<file path="src/rtl/wm8731_pkg.sv">
// Shared constants for the WM8731 power-up sequencer: device address, command ROM, state encoding.
// The ROM holds the register words that are sent in order after power-up.
package wm8731_pkg;

  localparam logic [7:0] DEV_ADDR_W = 8'h34;
  localparam int         ROM_DEPTH  = 11;
  localparam logic [5:0] PH_LAST    = 6'd58;

  localparam logic [15:0] CMD_ROM [ROM_DEPTH] = '{
    16'h1E00, 16'h0097, 16'h0297, 16'h0479, 16'h0679, 16'h0815,
    16'h0A00, 16'h0C00, 16'h0E42, 16'h1019, 16'h1201
  };

  typedef enum logic [2:0] {
    S_IDLE,
    S_FRAME,
    S_GAP,
    S_DONE,
    S_ERR
  } seq_state_e;

  // Indices past the end of the ROM read as zero.
  function automatic logic [15:0] cmd_word(input logic [3:0] idx);
    logic [15:0] w;
    w = '0;
    for (int k = 0; k < ROM_DEPTH; k++) begin
      if (idx == 4'(k)) w = CMD_ROM[k];
    end
    return w;
  endfunction

endpackage

</file>
<file path="src/rtl/i2c_frame_tx.sv">
// Sends one 24-bit I2C write frame: START, 3 bytes each followed by an ACK slot, STOP.
// Phase 0..58 is the phase currently on the pins; o_done pulses while phase 58 is shown.
module i2c_frame_tx
  import wm8731_pkg::*;
(
  input  logic        i_clk,
  input  logic        i_rst,
  input  logic        i_go,
  input  logic [23:0] i_data,
  input  logic        i_sda,
  output logic        o_scl,
  output logic        o_sda_oe,
  output logic        o_done,
  output logic        o_nack
);

  logic        active_q;
  logic [5:0]  ph_q;
  logic [26:0] bits_q;
  logic        scl_q, sda_q, done_q, nack_q;

  logic [5:0]  ph_d;
  logic [4:0]  slot;
  logic        scl_d, sda_d;

  // Pin levels for the phase that follows the current one.
  always_comb begin
    ph_d  = ph_q + 6'd1;
    slot  = 5'((ph_d - 6'd2) >> 1);
    scl_d = 1'b1;
    sda_d = 1'b0;
    if (ph_d >= 6'd2 && ph_d <= 6'd55) begin
      scl_d = ph_d[0];
      sda_d = ~bits_q[5'd26 - slot];
    end else if (ph_d == 6'd1 || ph_d == 6'd57) begin
      sda_d = 1'b1;
    end else if (ph_d == 6'd56) begin
      scl_d = 1'b0;
      sda_d = 1'b1;
    end
  end

  always_ff @(posedge i_clk) begin
    if (i_rst) begin
      active_q <= 1'b0;
      ph_q     <= '0;
      bits_q   <= '0;
      scl_q    <= 1'b1;
      sda_q    <= 1'b0;
      done_q   <= 1'b0;
      nack_q   <= 1'b0;
    end else begin
      done_q <= 1'b0;
      if (!active_q) begin
        if (i_go) begin
          active_q <= 1'b1;
          ph_q     <= '0;
          scl_q    <= 1'b1;
          sda_q    <= 1'b0;
          nack_q   <= 1'b0;
          // ACK slots carry a 1 so the line is released for the slave.
          bits_q   <= {i_data[23:16], 1'b1, i_data[15:8], 1'b1, i_data[7:0], 1'b1};
        end
      end else begin
        if ((ph_q == 6'd19 || ph_q == 6'd37 || ph_q == 6'd55) && i_sda) nack_q <= 1'b1;
        if (ph_q == PH_LAST - 6'd1) done_q <= 1'b1;
        if (ph_q == PH_LAST) begin
          active_q <= 1'b0;
          scl_q    <= 1'b1;
          sda_q    <= 1'b0;
        end else begin
          ph_q  <= ph_d;
          scl_q <= scl_d;
          sda_q <= sda_d;
        end
      end
    end
  end

  assign o_scl    = scl_q;
  assign o_sda_oe = sda_q;
  assign o_done   = done_q;
  assign o_nack   = nack_q;

endmodule

</file>
<file path="src/rtl/wm8731_cfg_seq.sv">
// WM8731 power-up configuration sequencer: walks the command ROM, one I2C frame per entry,
// retrying NACKed frames and reporting busy/done/error.
module wm8731_cfg_seq
  import wm8731_pkg::*;
#(
  parameter int NUM_CMDS   = ROM_DEPTH,
  parameter int GAP_CYCLES = 4,
  parameter int RETRY_MAX  = 3,
  parameter bit AUTO_START = 1'b1
) (
  input  logic       i_clk,
  input  logic       i_rst,
  input  logic       i_start,
  input  logic       i_sda,
  output logic       o_scl,
  output logic       o_sda_oe,
  output logic       o_busy,
  output logic       o_done,
  output logic       o_err,
  output logic [3:0] o_cmd_idx
);

  seq_state_e state_q;
  logic [3:0] idx_q, retry_q;
  logic [7:0] gap_q;
  logic       busy_q, done_q, err_q, auto_q;

  logic       restart, gap_last, go;
  logic [3:0] go_idx;
  logic       fr_done, fr_nack;

  assign restart  = (state_q == S_IDLE && (i_start || auto_q)) ||
                    ((state_q == S_DONE || state_q == S_ERR) && i_start);
  assign gap_last = (state_q == S_GAP) && (gap_q == 8'(GAP_CYCLES - 1));
  assign go       = restart || gap_last;
  // A restart sends entry 0 even though idx_q still shows the previous run.
  assign go_idx   = restart ? 4'd0 : idx_q;

  i2c_frame_tx u_tx (
    .i_clk    (i_clk),
    .i_rst    (i_rst),
    .i_go     (go),
    .i_data   ({DEV_ADDR_W, cmd_word(go_idx)}),
    .i_sda    (i_sda),
    .o_scl    (o_scl),
    .o_sda_oe (o_sda_oe),
    .o_done   (fr_done),
    .o_nack   (fr_nack)
  );

  always_ff @(posedge i_clk) begin
    if (i_rst) begin
      state_q <= S_IDLE;
      idx_q   <= '0;
      retry_q <= '0;
      gap_q   <= '0;
      busy_q  <= 1'b0;
      done_q  <= 1'b0;
      err_q   <= 1'b0;
      auto_q  <= AUTO_START;
    end else begin
      case (state_q)
        S_IDLE, S_DONE, S_ERR: begin
          if (restart) begin
            state_q <= S_FRAME;
            idx_q   <= '0;
            retry_q <= '0;
            busy_q  <= 1'b1;
            done_q  <= 1'b0;
            err_q   <= 1'b0;
            auto_q  <= 1'b0;
          end
        end
        S_FRAME: begin
          if (fr_done) begin
            gap_q <= '0;
            if (!fr_nack) begin
              retry_q <= '0;
              if (idx_q == 4'(NUM_CMDS - 1)) begin
                state_q <= S_DONE;
                busy_q  <= 1'b0;
                done_q  <= 1'b1;
              end else begin
                idx_q   <= idx_q + 4'd1;
                state_q <= S_GAP;
              end
            end else if (retry_q < 4'(RETRY_MAX)) begin
              retry_q <= retry_q + 4'd1;
              state_q <= S_GAP;
            end else begin
              state_q <= S_ERR;
              busy_q  <= 1'b0;
              err_q   <= 1'b1;
            end
          end
        end
        S_GAP: begin
          if (gap_last) state_q <= S_FRAME;
          else          gap_q   <= gap_q + 8'd1;
        end
        default: state_q <= S_IDLE;
      endcase
    end
  end

  assign o_busy    = busy_q;
  assign o_done    = done_q;
  assign o_err     = err_q;
  assign o_cmd_idx = idx_q;

endmodule

</file>
<file path="config.mk">
export PLATFORM = asap7
export DESIGN_NAME = wm8731_cfg_seq
export DESIGN_NICKNAME = d
export VERILOG_FILES = /design/src/rtl/wm8731_pkg.sv /design/src/rtl/i2c_frame_tx.sv /design/src/rtl/wm8731_cfg_seq.sv
export SDC_FILE = /design/constraint.sdc
export NUM_CORES = 1
export LEC_CHECK = 0
export BUFFER_PORTS_ARGS = -buffer_cell BUFx3_ASAP7_75t_R
export CORE_MARGIN = 1.5
export CORE_UTILIZATION = 55
export CORNER = TC
export CTS_CLUSTER_SIZE = 16
export DETAILED_ROUTE_END_ITERATION = 8
export GPL_ROUTABILITY_DRIVEN = 0
export PLACE_DENSITY = 0.77
export SLEW_MARGIN = 30
export SYNTH_ARGS = -nofsm -noshare
export SYNTH_HDL_FRONTEND = slang
export SYNTH_SLANG_ARGS = --single-unit
</file>
<file path="constraint.sdc">
# times in ps, capacitances in fF
create_clock -name i_clk -period 360 [get_ports i_clk]
set_clock_uncertainty 5 [all_clocks]
set_input_delay 36 -clock i_clk [delete_from_list [all_inputs] [get_ports i_clk]]
set_output_delay 36 -clock i_clk [all_outputs]
set_load 2 [all_outputs]
</file>
==> results of run 1 <==
## worst register-to-register path, delay by kind of cell (launching register included)
family | cells | stage delay [ps]
buf+inv | 1 | 31
simple gates | 4 | 157
xor+xnor | 1 | 38
compound gates | 1 | 28
flops | 1 | 69
## power groups by stage
stage	logic (uW)	clock network, uW	registers (uW)
final	332	69.9	257
after global routing	347	74.2	260
after CTS	331	70.6	257
after detailed placement	329	0	265
after global placement	325	0	266
after floorplan	295	0	256
## timing repair
action,4_1_cts,5_1_grt
resized for setup,0,0
endpoints found under the hold margin,2,1
setup endpoints to repair,0,0
hold buffers,1,1
## final cells by class
| type | count | area [um^2] | area share (%) |
|---|---|---|---|
| clock buffer | 6 | 0.437 | 0.989 |
| clock inverter | 2 | 0.146 | 0.330 |
| inverter | 32 | 1.50 | 3.40 |
| multi-input combinational | 233 | 23.7 | 53.6 |
| sequential | 47 | 13.7 | 31.0 |
| tap | 62 | 1.81 | 4.09 |
| timing repair buffer | 33 | 2.92 | 6.60 |
## sequential cells by signal, indices dropped and copies added (netlist names)
register and flops:
u_tx.active_q 1, gap_q 8, u_tx.o_done 1, u_tx.o_nack 1, u_tx.o_sda_oe 1, retry_q 4, u_tx.ph_q 6, u_tx.bits_q 13
o_done 1, o_cmd_idx 4, u_tx.o_scl 1, o_busy 1, o_err 1, state_q 3, auto_q 1
## synth_stat cells (6+ instances only)
cell	count
XNOR2x2	6
NAND2x1	31
DFFHQNx1	47
AND2x2	14
OA211x2	19
OR2x2	7
AND4x1	8
NOR2x1	24
OR4x1	9
AND3x1	19
INVx1	28
AO21x1	18
OR3x1	22
OA21x2	11
BUFx2	19
OAI21x1	6
AOI21x1	8
## cell families (layout without fill, tap and decap cells)
kind of cell	count (synthesis)	count (layout)	share of synthesized area, %
and+or+nand+nor	143	143	32.0
xor gates and xnor gates	9	9	3.55
AOI/OAI and AO/OA	81	81	22.6
DFF	47	47	33.7
buffers and inverters	55	73	8.10
## per-layer routing
layer	track usage [%]	share of wire, %
M4	1.53	6.1
M2	13.8	39
M7	0	0
M3	14.0	53
M5	1.24	1.7
M6	0	0
## metrics by stage
step	cell area (um^2)	hold slack [ps]	std cells
finish	44.2	16.2	415
global route	44.2	14.3	415
CTS	44.1	1.22	414
detailed placement	43.5	48.7	405
global placement	43.5	48.3	405
floorplan	40.7	46.5	335
## worst max-delay path by stage
stage	end	slack, ps	cells past startpoint
floorplan	gap_q[7]	8	8
global placement	gap_q[7]	32	7
detailed placement	u_tx.bits_q[3]	29	7
CTS	gap_q[7]	22	7
global route	u_tx.bits_q[6]	17	7
finish	gap_q[7]	21	7
==> out/qor.txt, run 1 <==
Status -> finished, final reports clean
Core footprint -> 71.9 um^2
Initial Util -> 56.6%
WL final -> 707 um
Hold WC Path Type -> in2reg
Synth-to-Final Area Change -> 8.63%
Total grt overflow -> 0
I/O pins -> 13
Final worst slack -> 21.2 ps
Share of cells above drive strength 1 -> 31.4%
CP cell instances -> BUFx3, OR3x1, OA22x2, OR4x2, OR5x1, XOR2x2, AND2x4
FFs w/ async S/R, synth -> 0%
Setup WS pre-CTS -> 29.5 ps
First-pass DRT Iterations -> 4
Routed WL per cell -> 1.70 um
Net count of the mapped netlist -> 339
CTS tree -> built
Share of power burned in registers -> 39.0%
Clk Latency, worst-skew pair -> 58 ps
Dominant cells by area after synthesis -> DFFHQNx1, NAND2x1, OA211x2
Power Density -> 14,900 mW/mm^2
Fin. Hold Viols -> 0
Internal Pwr Total -> 390 uW
Yosys warning count -> 1
Yosys top cell by area -> DFFHQNx1
#FFs+latches synth -> 47
Yosys top cell area share -> 33.7%
Reg2reg setup slack -> 21 ps
Total GRT Usage -> 6.34%
First-iteration detailed-routing DRC count -> 116
Final setup violation count -> 0
Min-Delay Endpoint -> retry_q[0]
Port bufs -> 12
Chip width -> 11.6 um
Mapped cell area -> 40.7 um^2
Crit path max fanout -> 6
Final net count -> 356
Crit path buf inv count -> 1
Number of distinct library cells after synthesis -> 37
Fill cells -> 384
First-pass GRT wire length -> 1.17 mm
RR Endpoint -> gap_q[7]
Vias in the first global route -> 2,694
Slew HR -> 71.3%
Clock buffer depth -> 2
Critical path's slowest cell -> DFFHQNx1
Fmax -> 2950 MHz
Largest net degree at the start of global routing -> 24
Clk pwr share -> 10.6%
Final slew viol count -> 0
Setup Fix Bufs, Post-CTS -> 0
Reg-to-Reg Start -> state_q[1]
WHS Path Cells -> 3
Comb pwr share -> 50.4%
Post-DP HPWL -> 521 um
Final ANT Viol Nets -> 0
Actual slew at the worst max-slew pin -> 91.9 ps
Critical Path RT -> 401 ps
WL M2 -> 277 um
ANT cells -> 0
Die Ht -> 11.6 um
Commonest non-fill, non-tap cell in the layout -> DFFHQNx1
Inserted Clock Buffers -> 5
Max-cap viol count -> 0
Nature of the critical path startpoint -> flop
DR WL M4 -> 43 um
RSZ-0062 raised after global routing -> no
Setup tns final -> 0 ps
Top FF cell, synth -> DFFHQNx1
Maximum VDD drop -> 3.60 mV
Lkg Pwr -> 0.0411 uW
Post-Syn Instances -> 335
Vias/cell -> 7.16
CP top delay family -> simple AND/OR/NAND/NOR gates
Worst R2R Path Depth -> 7
Root buf cell -> BUFx2
Switching share of power -> 40.8%
Commonest cells after routing, fill and taps aside -> DFFHQNx1, NAND2x1, BUFx3, INVx1, NOR2x1
CTS clk-pin slew, worst paths -> 45 ps
Fin crit period -> 339 ps
Seq/Total Area, Yosys -> 33.7%
Crit path kind -> reg2reg
Power, Total -> 659 uW
Avg Cell Area, Syn -> 0.121 um^2
Finished Core Util -> 61.5%
Routed via count -> 2,972
CP Capture Type -> flop
CP peak stage delay -> 69 ps
M3 wire length -> 373 um
DRC viols -> 0
H-Tree Depth -> 2
Switching power total -> 269 uW
Worst Setup SP -> state_q[1]
DIE AREA -> 135 um^2
# rows -> 31
Period utilization -> 94.1%
CTS Sinks -> 47
Min-delay src -> i_rst
Crit path arrival time -> 379 ps
Power figures use the tool's default switching activity.
==> inputs of run 2 (changes only) <==
SYNTH_HIERARCHICAL = 1   (was default)
SYNTH_MINIMUM_KEEP_SIZE = 0   (was default)
clock period = 310 ps   (was 360 ps; I/O delays follow)
==> out/qor.txt, run 2 <==
Post-DP HPWL -> 733 um (+41%)
Core footprint -> 95.5 um^2 (+33%)
Largest register by flop count -> u_tx/bits_q
CP Capture Type -> flop
Share of cells above drive strength 1 -> 41.0% (+9.5 points)
Yosys top cell by area -> DFFHQNx1
Setup WS pre-CTS -> -1.81 ps (-31.3 ps)
WHS Path Cells -> 4 (+1)
Commonest non-fill, non-tap cell in the layout -> DFFHQNx1
Worst R2R Path Depth -> 7 (unchanged)
Hold WC Path Type -> in2reg
First-pass GRT wire length -> 1.68 mm (+44%)
Final setup violation count -> 1 (+1)
Power, Total -> 751 uW (+14%)
Slew HR -> 52.5% (-19 points)
Fin crit period -> 312 ps (-27.0 ps)
ANT cells -> 0 (unchanged)
I/O pins -> 13 (unchanged)
Vias/cell -> 7.21 (+0.74%)
Total grt overflow -> 0 (unchanged)
WHS -> 3.77 ps (-12.4 ps)
Synth top cells by count -> DFFHQNx1, OA211x2, OR3x1
Max-cap viol count -> 0 (unchanged)
Critical Path RT -> 354 ps (-46 ps)
Post-Syn Instances -> 438 (+31%)
Vias in the first global route -> 3,634 (+35%)
Final ANT Viol Nets -> 0 (unchanged)
Status -> finished with violations
Crit path arrival time -> 356 ps (-23 ps)
Routed WL per cell -> 1.80 um (+5.9%)
RSZ-0062 raised after global routing -> yes
Total GRT Usage -> 7.55% (+1.2 points)
Fmax -> 3210 MHz (+8.7%)
Storage cell area -> 17.2 um^2 (+26%)
Final net count -> 492 (+38%)
CTS clk-pin slew, worst paths -> 33 ps (-12 ps)
Period utilization -> 101% (+6.5 points)
Regs by FF count -> u_tx/bits_q x25, gap_q x8, u_tx/ph_q x6
First-pass DRT Iterations -> 3 (-1)
Most common cell in the synthesized netlist -> DFFHQNx1
Largest net degree at the start of global routing -> 28 (+17%)
Final slew viol count -> 0 (unchanged)
First-iteration detailed-routing DRC count -> 186 (+60%)
Synth-to-Final Area Change -> 12.6%
Top FF cell, synth -> DFFHQNx1
#FFs+latches synth -> 59 (+26%)
Initial Util -> 56.3% (-0.29 points)
Max reg flops -> 25 (+12)
Finished Core Util -> 63.4% (+1.9 points)
Yosys warning count -> 33 (+32)
Maximum VDD drop -> 3.94 mV (+9.3%)
Power Density -> 12,400 mW/mm^2 (-17%)
Clock buffer depth -> 2 (unchanged)
# rows -> 36 (+16%)
Number of distinct library cells after synthesis -> 46 (+24%)
Root buf cell -> BUFx2
Lkg Pwr -> 0.0591 uW (+44%)
Port bufs -> 12 (unchanged)
Crit path kind -> reg2reg
Routed via count -> 4,076 (+37%)
Chip width -> 12.9 um (+11%)
FFs w/ async S/R, synth -> 0% (unchanged)
WL final -> 1.02 mm (+44%)
Dominant cells by area after synthesis -> DFFHQNx1, OA211x2, OR3x1
Multi-input gate area in the final layout -> 32.0 um^2 (+35%)
Crit path max fanout -> 7 (+1)
CTS Sinks -> 59 (+26%)
Seq/Total Area, Yosys -> 32.0% (-1.7 points)
H-Tree Depth -> 3 (+1)
Setup tns final -> -1.81 ps (-1.81 ps)
DIE AREA -> 166 um^2 (+23%)
Mapped cell area -> 53.8 um^2 (+32%)
Final worst slack -> -1.81 ps (-23.0 ps)
CTS tree -> built
Die Ht -> 12.9 um (+11%)
Inserted Clock Buffers -> 9 (+4)
Fill cells -> 506 (+32%)
Clk Latency, worst-skew pair -> 62 ps (+5 ps)
Violated checks -> setup timing
Nature of the critical path startpoint -> flop
Actual slew at the worst max-slew pin -> 152 ps (+60.1 ps)
Fin. Hold Viols -> 0 (unchanged)
DRC viols -> 0 (unchanged)
Avg Cell Area, Syn -> 0.123 um^2 (+1.1%)
Yosys top cell area share -> 32.0% (-1.7 points)
Commonest cells after routing, fill and taps aside -> DFFHQNx1, BUFx3, OA211x2, OR3x1, NAND2x1
==> run 2: changes by cell type after synthesis, moves of 9 or more <==
cell      before  now
OA211x2       19   41
OR3x1         22   39
DFFHQNx1      47   59
NOR2x1        24   15
AO21x1        18   33
OR2x2          7   16
OA21x2        11   21
==> run 2: per-layer routing <==
| layer | global-route usage (%) | routed length [um] | up-vias |
|---|---|---|---|
| M6 | 0 | 0 | 0 |
| M5 | 1.48 | 11 | 0 |
| M3 | 14.6 | 492 | 213 |
| M2 | 18.6 | 429 | 2214 |
| M1 | - | - | 1640 |
| M7 | 0 | 0 | - |
| M4 | 2.03 | 85 | 9 |
==> run 2: area by class of cell <==
type                       instances  area share (%)
sequential                        59            28.4
clock inverter                     2           0.241
inverter                          39            2.98
multi-input combinational        309            52.8
tap                               72            3.47
tie                               12           0.866
clock buffer                      14            2.65
timing repair buffer              58            8.54
==> run 2: path summary, 6_finish.rpt <==
path	startpoint	endpoint	slack [ps]
setup / recovery	u_tx/ph_q[0]	u_tx/o_sda_oe	-2
hold / removal	i_start	state_q[2]	4
setup reg to reg	u_tx/ph_q[0]	u_tx/o_sda_oe	-2
hold reg to reg	retry_q[3]	retry_q[3]	52
==> run 2: metrics by stage <==
| step | instances | cell area, um^2 |
|---|---|---|
| finish | 565 | 60.6 |
| global route | 565 | 60.6 |
| CTS | 565 | 60.6 |
| detailed placement | 539 | 57.9 |
| global placement | 539 | 57.9 |
| floorplan | 448 | 54.4 |
==> run 2: cell families (layout without fill, tap and decap cells) <==
| family | count (synthesis) | after routing | share of synthesized area, % |
|---|---|---|---|
| xor gates and xnor gates | 10 | 10 | 2.98 |
| and+or+nand+nor | 174 | 174 | 29.9 |
| DFF | 59 | 59 | 32.0 |
| AOI/OAI and AO/OA | 125 | 125 | 26.3 |
| buffers and inverters | 68 | 113 | 8.64 |
| other | 2 | 12 | 0.163 |
==> run 2: worst max-delay path, cell delays in order (launching register included) <==
cell and delay (ps):
DFFHQNx2 82, OR4x2 51, XOR2x2 40, BUFx3 19, OA211x2 27, OA31x2 25, AND3x1 23, OA211x2 25
==> run 2: what timing repair did <==
item,4_1_cts,5_1_grt
endpoints found under the setup margin,1,1
gates resized for setup,3,0
hold buffers,5,0
setup buffers,5,0
pin swaps,4,7
hold endpoints to repair,7,0
==> run 2: power by group <==
group	internal (uW)	total [uW]	switching, uW	leakage, uW
Clock	91.6	178	86.9	0.00213
Combinational	133	259	126	0.0438
Sequential	279	313	34.4	0.0132
==> inputs of run 3 (changes only) <==
BUFFER_PORTS_ARGS = -buffer_cell BUFx2_ASAP7_75t_R   (was -buffer_cell BUFx3_ASAP7_75t_R)
PLACE_DENSITY = 0.85   (was 0.77)
==> out/qor.txt, run 3 (synthesized netlist as in run 2, its figures left out) <==
Status -> finished, final reports clean
Fin crit period -> 307 ps (-5.04 ps)
Non-filler instance count after layout -> 563 (-0.35%)
Total GRT Usage -> 7.35% (-0.20 points)
Slew HR -> 64.8% (+12 points)
Final worst slack -> 3.23 ps (+5.04 ps)
Worst Setup SP -> u_tx/ph_q[2]
Fmax -> 3260 MHz (+1.6%)
Final setup violation count -> 0 (-1)
Final ANT Viol Nets -> 0 (unchanged)
Initial Util -> 56.3% (unchanged)
Clk Latency, worst-skew pair -> 62 ps (about the same)
Crit path max fanout -> 5 (-2)
CTS tree -> built
Share of power burned in registers -> 40.5% (-1.2 points)
Lkg Pwr -> 0.0595 uW (+0.51%)
ANT cells -> 0 (unchanged)
Nature of the critical path startpoint -> flop
First-pass DRT Iterations -> 4 (+1)
Root buf cell -> BUFx2
Routed WL per cell -> 1.80 um (about the same)
Clk pwr share -> 25.4% (+1.6 points)
I/O pins -> 13 (unchanged)
Chip width -> 12.9 um (unchanged)
Comb pwr share -> 34.1% (-0.4 points)
Core footprint -> 95.5 um^2 (unchanged)
Commonest cells after routing, fill and taps aside -> DFFHQNx1, OA211x2, OR3x1, NAND2x1, BUFx3
Actual slew at the worst max-slew pin -> 113 ps (-39.3 ps)
DIE AREA -> 166 um^2 (unchanged)
First-iteration detailed-routing DRC count -> 175 (-5.9%)
Reg-to-Reg Start -> u_tx/ph_q[2]
Crit path arrival time -> 365 ps (+9 ps)
Vias in the first global route -> 3,620 (-0.39%)
Synth-to-Final Area Change -> 12.8%
Busiest layer in global routing -> M2
CTS clk-pin slew, worst paths -> 33 ps (about the same)
First-pass GRT wire length -> 1.65 mm (-2.0%)
Max reg flops -> 25 (unchanged)
CP peak stage delay -> 79 ps (-2 ps)
Top cell by count, worst path -> OA211x2
RSZ-0062 raised after global routing -> yes
Maximum VDD drop -> 4.10 mV (+4.0%)
CP cell instances -> OR4x2, XOR2x2, INVx2, OA211x2, OR4x1, AND3x1, OA211x2
Crit path kind -> reg2reg
Critical path's slowest cell -> DFFHQNx2
Regs by FF count -> u_tx/bits_q x25, gap_q x8, u_tx/ph_q x6
Routed via count -> 4,070 (-0.15%)
Crit path buf inv count -> 1 (unchanged)
Inserted Clock Buffers -> 9 (unchanged)
Power Density -> 12,700 mW/mm^2 (+2.4%)
CP Capture Type -> flop
Largest net degree at the start of global routing -> 41 (+46%)
Critical Path RT -> 369 ps (+14 ps)
Hold WC Path Type -> in2reg
Switching share of power -> 31.9% (-1.1 points)
M3 Use GR -> 14.4% (-0.17 points)
Total grt overflow -> 0 (unchanged)
Global Route M4 Usage -> 2.35% (+0.31 points)
H-Tree Depth -> 3 (unchanged)
Fin. Hold Viols -> 0 (unchanged)
CTS Sinks -> 59 (unchanged)
Post-DP HPWL -> 731 um (-0.25%)
Final slew viol count -> 0 (unchanged)
Period utilization -> 99.0% (-1.6 points)
Setup WS pre-CTS -> 2.47 ps (+4.28 ps)
Switching power total -> 245 uW (-0.70%)
Largest register by flop count -> u_tx/bits_q
Internal Pwr Total -> 525 uW (+4.3%)
WHS -> 10.9 ps (+7.16 ps)
Vias/cell -> 7.23 (+0.21%)
Clock buffer depth -> 2 (unchanged)
DRC viols -> 0 (unchanged)
Commonest non-fill, non-tap cell in the layout -> DFFHQNx1
Share of cells above drive strength 1 -> 40.7% (-0.24 points)
Die Ht -> 12.9 um (unchanged)
Max-cap viol count -> 0 (unchanged)
Port bufs -> 12 (unchanged)
# rows -> 36 (unchanged)
CP top delay family -> simple AND/OR/NAND/NOR gates
Min-delay src -> i_rst
WL final -> 1.02 mm (-0.39%)
Placed Cells -> 538 (-0.19%)
Final net count -> 490 (-0.41%)
M2 Resource Use GR -> 17.6% (-0.97 points)
[run 3: worst paths after layout]
check,end,slack [ps],cells past startpoint
setup / recovery,u_tx/o_sda_oe,3,7
hold reg to reg,retry_q[3],50,1
hold / removal,state_q[1],11,3
setup reg to reg,u_tx/o_sda_oe,3,7
[run 3: layout make-up]
type | instances | area [um^2]
clock buffers | 15 | 1.90
clock inverters | 1 | 0.0729
fillers | 462 | 34.8
inverters | 39 | 1.81
multi-input cells | 309 | 31.9
flip-flops and latches | 59 | 17.2
well taps | 72 | 2.10
tie cells | 12 | 0.525
repair buffers | 56 | 5.16
[run 3: layer usage]
layer / vias up / routed length (um)
M6: 0 / 0
M1: 1636 / -
M3: 249 / 503
M7: - / 0
M2: 2170 / 408
M4: 15 / 91
M5: 0 / 11
[run 3: worst reg2reg max path, stage by stage (launching register included)]
cell	delay, ps
DFFHQNx2	79
OR4x2	53
XOR2x2	42
INVx2	9
OA211x2	36
OR4x1	38
AND3x1	16
OA211x2	30
[run 3: stage by stage]
stage               area [um^2]  total power, uW  TNS, ps  util, %
finish                     60.7              771        0     63.6
global route               60.7              795    -1.18     63.6
CTS                        60.0              757        0     62.8
detailed placement         57.7              568        0     60.4
global placement           57.7              565        0     60.4
floorplan                  54.4              540    -60.1        -
[run 3: power groups by stage]
stage | logic (uW) | registers, uW | clock network (uW)
floorplan | 229 | 311 | 0
global placement | 243 | 322 | 0
detailed placement | 246 | 322 | 0
CTS | 248 | 312 | 197
global route | 275 | 314 | 205
finish | 263 | 312 | 196
[run 3: repair_timing]
action	CTS	global route
resized for setup	0	5
endpoints found under the hold margin	6	0
setup buffers	0	4
setup endpoints to repair	0	21
hold buffers	4	0
